$ cat src/rtl/number_assembler.sv
// Accumulates ASCII decimal digit tokens into saturating unsigned integers.
// Emits a one-cycle strobe when a separator or flush ends a token; tokens with other bytes are dropped.
module number_assembler #(
    parameter int unsigned WIDTH      = 16,
    parameter int unsigned MAX_DIGITS = 5
) (
    input  logic             clk,
    input  logic             rst,
    input  logic             valid_in,
    input  logic [7:0]       data_in,
    input  logic             is_number,
    input  logic             is_white,
    input  logic             flush,
    output logic [WIDTH-1:0] num_out,
    output logic             num_valid,
    output logic             num_overflow,
    output logic             err_token,
    output logic             busy
);

    localparam int unsigned     CW   = $clog2(MAX_DIGITS + 2);
    localparam logic [WIDTH+3:0] TEN  = (WIDTH + 4)'(10);
    localparam logic [WIDTH+3:0] MAXV = {4'b0000, {WIDTH{1'b1}}};
    localparam logic [CW-1:0]    CMAX = CW'(MAX_DIGITS);

    typedef enum logic [1:0] {IDLE, ACCUM, DISCARD} state_t;

    state_t           state_q;
    logic [WIDTH-1:0] acc_q, acc_d, num_q;
    logic [CW-1:0]    cnt_q, cnt_d, cnt_inc;
    logic             ovf_q, ovf_d;
    logic             num_valid_q, num_ovf_q, err_q, busy_q;
    logic [3:0]       d;
    logic [WIDTH+3:0] mac;
    logic             take, is_dig, is_sep, is_oth;
    logic             unused_hi;

    assign d         = data_in[3:0];
    assign unused_hi = ^data_in[7:4];

    always_comb begin
        // flush takes priority over any byte presented in the same cycle
        take    = valid_in & ~flush;
        is_dig  = take & is_number;
        is_sep  = take & ~is_number & is_white;
        is_oth  = take & ~is_number & ~is_white;
        mac     = {4'b0000, acc_q} * TEN + {{WIDTH{1'b0}}, d};
        cnt_inc = cnt_q + {{(CW-1){1'b0}}, (mac != '0)};
        acc_d   = acc_q;
        cnt_d   = cnt_q;
        ovf_d   = ovf_q;
        if (ovf_q || (mac > MAXV) || (cnt_inc > CMAX)) begin
            acc_d = '1;
            ovf_d = 1'b1;
        end else begin
            acc_d = mac[WIDTH-1:0];
            cnt_d = cnt_inc;
        end
    end

    always_ff @(posedge clk or posedge rst) begin
        if (rst) begin
            state_q     <= IDLE;
            acc_q       <= '0;
            cnt_q       <= '0;
            ovf_q       <= 1'b0;
            num_q       <= '0;
            num_valid_q <= 1'b0;
            num_ovf_q   <= 1'b0;
            err_q       <= 1'b0;
            busy_q      <= 1'b0;
        end else begin
            num_valid_q <= 1'b0;
            err_q       <= 1'b0;
            unique case (state_q)
                IDLE: begin
                    if (is_dig) begin
                        acc_q   <= {{(WIDTH-4){1'b0}}, d};
                        cnt_q   <= {{(CW-1){1'b0}}, (d != 4'd0)};
                        ovf_q   <= 1'b0;
                        state_q <= ACCUM;
                        busy_q  <= 1'b1;
                    end else if (is_oth) begin
                        err_q   <= 1'b1;
                        state_q <= DISCARD;
                        busy_q  <= 1'b1;
                    end
                end
                ACCUM: begin
                    if (flush || is_sep) begin
                        num_q       <= acc_q;
                        num_ovf_q   <= ovf_q;
                        num_valid_q <= 1'b1;
                        state_q     <= IDLE;
                        busy_q      <= 1'b0;
                    end else if (is_dig) begin
                        acc_q <= acc_d;
                        cnt_q <= cnt_d;
                        ovf_q <= ovf_d;
                    end else if (is_oth) begin
                        err_q   <= 1'b1;
                        state_q <= DISCARD;
                    end
                end
                DISCARD: begin
                    if (flush || is_sep) begin
                        state_q <= IDLE;
                        busy_q  <= 1'b0;
                    end
                end
                default: begin
                    state_q <= IDLE;
                    busy_q  <= 1'b0;
                end
            endcase
        end
    end

    assign num_out      = num_q;
    assign num_valid    = num_valid_q;
    assign num_overflow = num_ovf_q;
    assign err_token    = err_q;
    assign busy         = busy_q;

endmodule
$ cat config.mk
export PLATFORM = asap7
export DESIGN_NAME = number_assembler
export DESIGN_NICKNAME = d
export VERILOG_FILES = /design/src/rtl/number_assembler.sv
export SDC_FILE = /design/constraint.sdc
export NUM_CORES = 1
export LEC_CHECK = 0
export BUFFER_PORTS_ARGS = -buffer_cell BUFx4_ASAP7_75t_R
export CORE_MARGIN = 3
export CORE_UTILIZATION = 35
export CORNER = BC
export DETAILED_ROUTE_END_ITERATION = 7
export PLACE_DENSITY = 0.56
export SYNTH_ARGS = -nofsm -noshare
export SYNTH_HDL_FRONTEND = slang
export SYNTH_SLANG_ARGS = --single-unit
$ cat constraint.sdc
# times in ps, capacitances in fF
create_clock -name clk -period 510 [get_ports clk]
set_clock_uncertainty 20 [all_clocks]
set_input_delay 76.5 -clock clk [delete_from_list [all_inputs] [get_ports clk]]
set_output_delay 76.5 -clock clk [all_outputs]
set_load 1 [all_outputs]
==> reports/metrics.yaml, run 1 <==
die_x_um: 19.9
postRouteWirelength_mm: 1.58
setup_slack_ps: 35.4
slowest_stage: "DFFASRHQNx1"
place_hpwl_mm: 1.27
coreArea_um2: 187
slew_viol_final: 0
worst_pin_slew_ps: 140
rows: 50
crit_path_end_kind: "flop"
cp.depth: 13
outcome: "complete, no violations"
layout_commonest_cell: "INVx1"
hold_viol: 0
finish.utilization_pct: 40.4
syn_to_final_growth_pct: 11.0
seq_area_frac_synth_pct: 23.4
die_h_um: 19.9
die-area_um2: 398
fillCellCount: 962
clockRootBuffer: "BUFx4"
portBuffers: 29
wl_per_cell_um: 2.22
maxCapViolCount: 0
postCtsSetupBuffers: 0
ctsResizeCount: 0
postCtsHoldBufs: 0
dr_wl_m4_um: 121
insertion_delay_ps: 43
cp-start-kind: "flop"
synth_xor_area_share_pct: 10.9
finalCriticalPeriod_ps: 475
cts-buffers-inserted: 5
r2r-start: "acc_q[1]"
m2_length_um: 651
synth_compound_area_share_pct: 28.8
intPower_uw: 768
grt_usage_pct: 4.77
tritoncts: "done"
cts.clk_slew.worst_paths_ps: 18
fin_area_um2: 75.6
first_global_vias: 4639
grt_pass1_wl_mm: 2.46
placed_area_um2: 74.6
cts_buffer_depth: 2
slew_headroom_pct: 56.2
endpoint: "cnt_q[2]"
synthSimpleGateAreaFrac_pct: 26.7
holdWs_ps: 26.5
io-pin-count: 34
postRouteAntennaNets: 0
place_ws_ps: 30.3
rsz0062_at_grt: "false"
setup_violations: 0
max-vdd-ir-drop_mv: 3.28
synthAdderAreaFrac_pct: 2.25
crit_type: "reg2reg"
wl_m3_um: 785
cp-startpoint: "acc_q[1]"
r2r_cells: 13
grt_max_degree: 43
sw_frac_of_total_pct: 45.2
share_seq_of_total_power_pct: 14.7
syn-instance-count: 549
ys_ff_latch: 42
clkPwrFrac_pct: 6.3
power.density_nw_per_um2: 18500
cts_htree_levels: 2
overflow: 0
layout.nets: 628
crit_chain: "MAJx2, OR3x2, AO221x1, NAND3x1, AND4x2, AND5x2, AND5x2, XOR2x1, NOR3x1, AO211x2, OA211x2, OR4x1, OAI22x1"
layout_common_cells: "INVx1 (61), AO21x1 (53), DFFASRHQNx1 (42), TIEHIx1 (42)"
period_share_pct: 93.1
multi_input_area_um2: 46.7
fmax_mhz: 2110
hold_class: "reg2reg"
drive_gt1_share_pct: 35.6
drc: 0
setup_tns_ps: 0
crit_buf_inv: 0
switchingPower_uw: 634
required_ps: 520
synth_area_um2: 68.1
synthFlopType: "DFFASRHQNx1"
start_util_pct: 36.3
firstDrtPassIters: 3
worst_path_most_repeated_cell: "AND5x2"
vias: 5289
routabilityCongestion: 0.563
slowest_delay_ps: 68
ff_latch_area_um2: 15.9
path_delay_family: "simple AND/OR/NAND/NOR gates"
ys_warn_count: 1
viasPerCell: 7.43
avgSynthCellArea_um2: 0.124
r2r_setup_slack_ps: 35
p_comb_share_pct: 79.0
diodes: 0
synthArstFlopShare_pct: 100
power_leakage_uw: 0.0451
crit_fanout: 9
cts_sinks: 42
synth_comb_area_leader: "compound AO/OA/AOI/OAI gates"
drt_iter0_drc: 152
synth.distinct_cells: 48
r2r-end: "cnt_q[2]"
crit_arrival_ps: 485
## power groups by stage
stage	Combinational, uW	Sequential [uW]	Clock [uW]
CTS	1110	206	89.1
global route	1160	209	93.8
floorplan	995	193	0
global placement	1100	209	0
finish	1110	206	88.5
detailed placement	1110	210	0
## Yosys cell counts, drive strengths merged, types with 3 or more instances
| cell | instances | area (um^2) |
|---|---|---|
| DFFASRHQN | 42 | 15.9 |
| OR2 | 19 | 1.66 |
| FA | 3 | 0.612 |
| OA31 | 5 | 1.09 |
| OA21 | 34 | 3.47 |
| XOR2 | 17 | 2.74 |
| AND5 | 8 | 1.28 |
| NOR3 | 5 | 0.802 |
| AO221 | 5 | 0.729 |
| OR4 | 10 | 1.02 |
| OR3 | 24 | 2.11 |
| NAND2 | 28 | 2.45 |
| INV | 61 | 2.67 |
| AO21 | 54 | 4.74 |
| AO22 | 3 | 0.408 |
| MAJ | 7 | 0.919 |
| OAI22 | 3 | 0.437 |
| NAND3 | 6 | 0.962 |
| AOI22 | 4 | 0.583 |
| OAI21 | 10 | 1.17 |
| AOI21 | 16 | 1.87 |
| AND2 | 23 | 2.01 |
| AO32 | 4 | 0.467 |
| BUF | 33 | 2.71 |
| OA211 | 15 | 1.75 |
| AND3 | 29 | 2.54 |
| AO211 | 3 | 0.700 |
| AOI211 | 4 | 0.700 |
| OR5 | 3 | 0.350 |
| NOR2 | 19 | 1.66 |
| OA22 | 5 | 0.729 |
| XNOR2 | 29 | 4.68 |
| AND4 | 13 | 1.34 |
## registers in the layout, summed over array words and instances (netlist names)
register	count
cnt_q	3
state_q	2
num_valid	1
ovf_q	1
num_out	16
acc_q	16
err_token	1
busy	1
num_overflow	1
## routing by layer
layer | vias to the layer above | share of wire (%) | global-route usage (%)
M1 | 2010 | - | -
M2 | 2981 | 41 | 11.6
M3 | 269 | 50 | 9.57
M4 | 29 | 7.6 | 1.14
M5 | 0 | 1.5 | 0.667
M6 | 0 | 0 | 0
M7 | - | 0 | 0
## how the worst min path moves through the flow
stage               endpoint  slack, ps  cells after the start      from
floorplan           cnt_q[2]         23                      1  cnt_q[2]
global placement    cnt_q[2]         25                      1  cnt_q[2]
detailed placement  cnt_q[2]         26                      1  cnt_q[2]
CTS                 cnt_q[2]         26                      1  cnt_q[2]
global route        cnt_q[2]         28                      1  cnt_q[2]
finish              cnt_q[2]         26                      1  cnt_q[2]
## worst register-to-register path: cells and delay by family (launching register included)
kind | cells | stage delay [ps]
flops | 1 | 68
compound gates | 4 | 106
fa+ha+maj | 1 | 38
xor+xnor | 1 | 22
simple gates | 7 | 209
## area by class of cell
cell class / count / share of cell area (%)
tap: 100 / 3.86
timing repair buffer: 47 / 6.00
sequential: 42 / 21.1
clock buffer: 8 / 1.31
multi-input combinational: 412 / 61.8
tie: 42 / 2.43
inverter: 61 / 3.53
## through the flow
| stage | std cells | total power [uW] |
|---|---|---|
| final | 712 | 1400 |
| after global routing | 712 | 1460 |
| after CTS | 712 | 1410 |
| after detailed placement | 704 | 1320 |
| after global placement | 704 | 1310 |
| after floorplan | 590 | 1190 |
## kinds of logic (layout without fill, tap and decap cells)
kind of cell,after synthesis,after routing
buf+inv,94,116
other cells,1,42
compound gates,169,169
xor+xnor,46,46
flops,42,42
simple gates,187,187
fa+ha+maj,10,10
Note: power is estimated with default switching activity, not from simulation.
==> inputs of run 2 (changes only) <==
--- a/config.mk
+++ b/config.mk
@@ -5,7 +5,9 @@
 export SDC_FILE = /design/constraint.sdc
 export NUM_CORES = 1
 export LEC_CHECK = 0
+export ABC_AREA = 1
 export BUFFER_PORTS_ARGS = -buffer_cell BUFx4_ASAP7_75t_R
+export CORE_ASPECT_RATIO = 1.5
 export CORE_MARGIN = 3
 export CORE_UTILIZATION = 35
 export CORNER = BC
==> reports/metrics.yaml, run 2 <==
outcome: "complete, no violations"  # unchanged
crit_type: "reg2reg"  # unchanged
coreArea_um2: 178  # was 187 um^2
holdWs_ps: 23.5  # was 26.5 ps
rows: 60  # was 50
crit_path_end_kind: "flop"  # unchanged
fillCellCount: 950  # was 962
place_hpwl_mm: 1.08  # was 1.27 mm
drc: 0  # unchanged
worst_pin_slew_ps: 263  # was 140 ps
finalCriticalPeriod_ps: 456  # was 475 ps
drt_iter0_drc: 53  # was 152
cts_htree_levels: 2  # unchanged
viasPerCell: 5.89  # was 7.43
postCtsHoldBufs: 0  # unchanged
tritoncts: "done"  # unchanged
grt_pass1_wl_mm: 2.02  # was 2.46 mm
syn-instance-count: 509  # was 549
maxCapViolCount: 0  # unchanged
synth_top_area_cell: "DFFASRHQNx1"  # unchanged
setup_tns_ps: 0  # unchanged
slew_viol_final: 0  # unchanged
synth_xor_area_share_pct: 16.6  # was 10.9%
synth_comb_area_leader: "simple AND/OR/NAND/NOR gates"  # was compound AO/OA/AOI/OAI gates
r2r_setup_slack_ps: 54  # was 35 ps
diodes: 0  # unchanged
hold_viol: 0  # unchanged
firstDrtPassIters: 4  # was 3
yosysTopAreaCellShare_pct: 24.8  # was 23.4%
clockRootBuffer: "BUFx4"  # unchanged
synth_area_um2: 64.3  # was 68.1 um^2
cts-buffers-inserted: 5  # unchanged
drive_gt1_share_pct: 25.6  # was 35.6%
rsz0062_at_grt: "false"  # unchanged
required_ps: 519  # was 520 ps
first_global_vias: 4062  # was 4639
max-vdd-ir-drop_mv: 5.28  # was 3.28 mV
avgSynthCellArea_um2: 0.126  # was 0.124 um^2
vias: 4068  # was 5289
die_h_um: 22.6  # was 19.9 um
cts_buffer_depth: 2  # unchanged
overflow: 0  # unchanged
insertion_delay_ps: 42  # was 43 ps
ys_warn_count: 1  # unchanged
cp-start-kind: "flop"  # unchanged
synth.distinct_cells: 38  # was 48
synthTopCellsByCount: "INVx1 (70), NOR2x1 (69), NAND2x1 (57), XOR2x2 (46), DFFASRHQNx1 (42)"  # was INVx1 (61), AO21x1 (53), DFFASRHQNx1 (42), OA21x2 (34), AND3x1 (29)
slew_headroom_pct: 17.8  # was 56.2%
postRouteAntennaNets: 0  # unchanged
synthSimpleGateAreaFrac_pct: 29.9  # was 26.7%
period_share_pct: 89.4  # was 93.1%
grt_usage_pct: 3.99  # was 4.77%
die_x_um: 17.1  # was 19.9 um
cts_sinks: 42  # unchanged
layout_commonest_cell: "INVx1"  # unchanged
die-area_um2: 386  # was 398 um^2
crit_fanout: 10  # was 9
grt_max_degree: 43  # unchanged
io-pin-count: 34  # unchanged
yosysMostFrequentCell: "INVx1"  # unchanged
setup_violations: 0  # unchanged
power.density_nw_per_um2: 18100  # was 18500 nW/um^2
postCtsSetupBuffers: 0  # unchanged
start_util_pct: 36.0  # was 36.3%
r2r_cells: 19  # was 13
routabilityCongestion: 0.546  # was 0.563
layout.nets: 588  # was 628
finish.utilization_pct: 40.1  # was 40.4%
synthArstFlopShare_pct: 100  # unchanged
fmax_mhz: 2190  # was 2110 MHz
synth_compound_area_share_pct: 18.9  # was 28.8%
ys_ff_latch: 42  # unchanged
netlist_top_cells_area: "DFFASRHQNx1 (25%), XOR2x2 (11%), NOR2x1 (9.4%)"  # was DFFASRHQNx1 (23%), AO21x1 (6.8%), XNOR2x2 (6.4%)
portBuffers: 29  # unchanged
seq_area_frac_synth_pct: 24.8  # was 23.4%
cts.clk_slew.worst_paths_ps: 18  # about the same
layout_common_cells: "INVx1 (70), NOR2x1 (69), NAND2x1 (57)"  # was INVx1 (61), AO21x1 (53), DFFASRHQNx1 (42), TIEHIx1 (42)
synthFlopType: "DFFASRHQNx1"  # unchanged
ctsResizeCount: 0  # unchanged
synthAdderAreaFrac_pct: 0.952  # was 2.25%
wl_per_cell_um: 1.83  # was 2.22 um
hold_class: "reg2reg"  # unchanged
power_leakage_uw: 0.0401  # was 0.0451 uW
syn_to_final_growth_pct: 11.4  # was 11.0%
postRouteWirelength_mm: 1.27  # was 1.58 mm
worstHoldPathCells: 1  # unchanged
crit_arrival_ps: 465  # was 485 ps
-- run 2: final cells by class --
| cell class | instances | area [um^2] | area share [%] |
|---|---|---|---|
| Timing Repair Buffer | 35 | 3.48 | 4.86 |
| Inverter | 73 | 3.24 | 4.52 |
| Clock buffer | 7 | 0.977 | 1.36 |
| Tap cell | 120 | 3.50 | 4.88 |
| Sequential cell | 42 | 15.9 | 22.2 |
| Multi-Input combinational cell | 372 | 42.7 | 59.6 |
| Tie cell | 42 | 1.84 | 2.56 |
-- run 2: final timing paths --
check | endpoint | start
max in group asynchronous | acc_q[15] | rst
min in group asynchronous | num_out[1] | rst
setup reg to reg | ovf_q | acc_q[3]
setup / recovery | ovf_q | acc_q[3]
hold reg to reg | ovf_q | ovf_q
hold / removal | ovf_q | ovf_q
-- run 2: cell families (layout without fill, tap and decap cells) --
kind of cell / after synthesis / after routing
other: 1 / 42
adders and majority gates: 3 / 3
xor gates and xnor gates: 66 / 66
DFF: 42 / 42
and+or+nand+nor: 189 / 189
buffers and inverters: 94 / 115
AOI/OAI and AO/OA: 114 / 114
-- run 2: routing by layer --
metal  GRT usage (%)  wire, um  vias up
M2              7.00       396     2273
M7                 0         0        -
M3              10.3       782      107
M4              1.13        64       28
M5             0.447        21        0
M1                 -         -     1660
M6                 0         0        0
-- run 2: where the power goes --
| part | switching, uW | total [uW] | internal [uW] |
|---|---|---|---|
| Clock | 40.3 | 90.3 | 49.9 |
| Sequential | 62.8 | 226 | 163 |
| Combinational | 542 | 984 | 441 |
-- run 2: metrics by stage --
step	setup slack, ps	power, uW	cell area (um^2)	std cells
2_1_floorplan	75.8	1120	66.1	550
3_3_place_gp	39.4	1220	70.7	684
3_5_place_dp	38.7	1220	70.7	684
4_1_cts	54.7	1310	71.6	691
5_1_grt	36.2	1360	71.6	691
6_report	54.0	1300	71.6	691
-- run 2: worst max-delay path, cell delays in order (launching register included) --
cell and delay, ps:
DFFASRHQNx1 79, NOR2x1 28, AOI21x1 26, NOR2x2 21, NAND3x1 20, AOI21x1 14, AOI21x1 16, XOR2x2 33
NOR2x2 15, NAND2x2 12, NOR2x2 11, NOR2x1 11, NOR2x1 10, NAND3x1 15, OAI21x1 15, NAND2x2 14
AOI21x1 22, NOR2x1 30, NAND2x1 13, OAI21x1 7
==> inputs of run 3 (changes only) <==
==> constraint.sdc (replaced) <==
# times in ps, capacitances in fF
create_clock -name clk -period 510 [get_ports clk]
set_clock_uncertainty 20 [all_clocks]
set_input_delay 0 -clock clk [delete_from_list [all_inputs] [get_ports clk]]
set_output_delay 0 -clock clk [all_outputs]
set_load 1 [all_outputs]
==> reports/metrics.yaml, run 3 (synthesis results as in run 2) <==
rows: 60  # unchanged
finish.utilization_pct: 41.5  # was 40.1%
portBuffers: 29  # unchanged
r2r_setup_slack_ps: 38  # was 54 ps
tritoncts: "done"  # unchanged
cts.clk_slew.worst_paths_ps: 18  # about the same
fillCellCount: 956  # was 950
required_ps: 520  # was 519 ps
cts_htree_levels: 2  # unchanged
setup_tns_ps: 0  # unchanged
worst_path_most_repeated_cell: "AOI21x1"
grt_max_degree: 43  # unchanged
drive_gt1_share_pct: 29.6  # was 25.6%
endpoint: "acc_q[0]"  # was ovf_q
clockRootBuffer: "BUFx4"  # unchanged
cp-start-kind: "flop"  # unchanged
ctsResizeCount: 0  # unchanged
max-vdd-ir-drop_mv: 5.74  # was 5.28 mV
viasPerCell: 5.85  # was 5.89
slowest_delay_ps: 76  # was 79 ps
layout_commonest_cell: "INVx1"  # unchanged
worst_pin_slew_ps: 265  # was 263 ps
cts-buffers-inserted: 5  # unchanged
firstDrtPassIters: 2  # was 4
grt_usage_pct: 4.09  # was 3.99%
postCtsHoldBufs: 31  # was 0
layout.nets: 620  # was 588
place_hpwl_mm: 1.08  # about the same
ff_latch_area_um2: 15.9  # unchanged
holdWs_ps: 1.18  # was 23.5 ps
hold_class: "in2reg"  # was reg2reg
diodes: 0  # unchanged
crit_arrival_ps: 482  # was 465 ps
drc: 0  # unchanged
die_x_um: 17.1  # unchanged
postRouteWirelength_mm: 1.29  # was 1.27 mm
crit_path_end_kind: "flop"  # unchanged
power.density_nw_per_um2: 17600  # was 18100 nW/um^2
maxCapViolCount: 0  # unchanged
grt_pass1_wl_mm: 2.06  # was 2.02 mm
cp-startpoint: "acc_q[5]"  # was acc_q[3]
setup_violations: 0  # unchanged
crit_fanout: 8  # was 10
slew_headroom_pct: 17.3  # was 17.8%
outcome: "complete, no violations"  # unchanged
drt_iter0_drc: 57  # was 53
finalNonFillerCells: 724  # was 691
period_share_pct: 92.5  # was 89.4%
syn_to_final_growth_pct: 15.0  # was 11.4%
power_leakage_uw: 0.0416  # was 0.0401 uW
r2r_cells: 20  # was 19
place_inst: 685  # was 684
postRouteAntennaNets: 0  # unchanged
die-area_um2: 386  # unchanged
vias: 4239  # was 4068
worstHoldPathCells: 7  # was 1
layout_common_cells: "INVx1 (70), NOR2x1 (69), NAND2x1 (57)"  # unchanged
first_global_vias: 4184  # was 4062
r2r-end: "acc_q[0]"  # was ovf_q
rsz0062_at_grt: "false"  # unchanged
multi_input_area_um2: 42.7  # unchanged
postCtsSetupBuffers: 0  # unchanged
insertion_delay_ps: 42  # about the same
slowest_stage: "DFFASRHQNx1"  # unchanged
routabilityCongestion: 0.541  # was 0.546
start_util_pct: 36.0  # unchanged
cts_buffer_depth: 2  # unchanged
coreArea_um2: 178  # unchanged
r2r-start: "acc_q[5]"  # was acc_q[3]
io-pin-count: 34  # unchanged
crit_type: "reg2reg"  # unchanged
wl_per_cell_um: 1.78  # was 1.83 um
finalCriticalPeriod_ps: 472  # was 456 ps
hold_viol: 0  # unchanged
fmax_mhz: 2120  # was 2190 MHz
die_h_um: 22.6  # unchanged
crit_chain: "NOR2x1, AOI21x1, NOR2x1, AOI21x1, AOI21x1, AOI21x1, XOR2x2, NOR2x2, NAND2x2, NOR2x2, NOR2x1, NOR2x1, NAND3x1, OAI21x1, NAND2x2, INVx2, OAI21x1, AOI21x1, AOI21x1, BUFx2"  # was NOR2x1, AOI21x1, NOR2x2, NAND3x1, AOI21x1, AOI21x1, XOR2x2, NOR2x2, NAND2x2, NOR2x2, NOR2x1, NOR2x1, NAND3x1, OAI21x1, NAND2x2, AOI21x1, NOR2x1, NAND2x1, OAI21x1
cts_sinks: 42  # unchanged
overflow: 0  # unchanged
slew_viol_final: 0  # unchanged
-- run 3: cell count changes in the layout (fill, tap and decap cells not counted) --
cell	previous run	this run
BUFx8	0	1
BUFx2	0	32
BUFx12	2	1
BUFx3	6	7
-- run 3: area by class of cell --
| class | count | area share (%) |
|---|---|---|
| Clock buffer | 8 | 1.34 |
| Inverter | 73 | 4.37 |
| Multi-Input combinational cell | 372 | 57.7 |
| Sequential cell | 42 | 21.5 |
| Tap cell | 120 | 4.73 |
| Tie cell | 42 | 2.48 |
| Timing Repair Buffer | 67 | 7.88 |
-- run 3: power breakdown --
| part | switching [uW] | internal (uW) | total (uW) |
|---|---|---|---|
| Combinational | 543 | 444 | 987 |
| Clock | 40.5 | 48.0 | 88.5 |
| Sequential | 62.7 | 163 | 226 |
-- run 3: per-layer routing --
| metal | share of wire (%) | track usage [%] | routed length, um | vias up |
|---|---|---|---|---|
| M1 | - | - | - | 1723 |
| M2 | 32 | 7.10 | 407 | 2397 |
| M3 | 62 | 10.5 | 803 | 91 |
| M4 | 4.6 | 1.10 | 59 | 28 |
| M5 | 1.5 | 0.518 | 19 | 0 |
| M6 | 0 | 0 | 0 | 0 |
| M7 | 0 | 0 | 0 | - |
-- run 3: worst min path at each step --
| stage | end | slack, ps | from |
|---|---|---|---|
| final | acc_q[0] | 1 | data_in[0] |
| after global routing | acc_q[0] | 0.9 | data_in[0] |
| after CTS | acc_q[0] | 0.5 | data_in[0] |
| after detailed placement | acc_q[0] | 2 | data_in[0] |
| after global placement | acc_q[0] | 2 | data_in[0] |
| after floorplan | acc_q[0] | -19 | data_in[0] |
-- run 3: worst max-delay path: cells and delay by family, from the launching register on --
kind	cells	cell delay, ps
AO/OA/AOI/OAI	8	158
AND/OR/NAND/NOR	9	141
flip-flops	1	76
XOR/XNOR	1	33
buffers and inverters	2	21
-- run 3: through the flow --
step                instance area (um^2)  worst slack, ps  total power [uW]
finish                              74.0             38.1              1300
global route                        74.0             17.2              1360
CTS                                 74.0             37.8              1310
detailed placement                  70.8             50.4              1220
global placement                    70.8             54.1              1210
floorplan                           66.1             97.8              1120
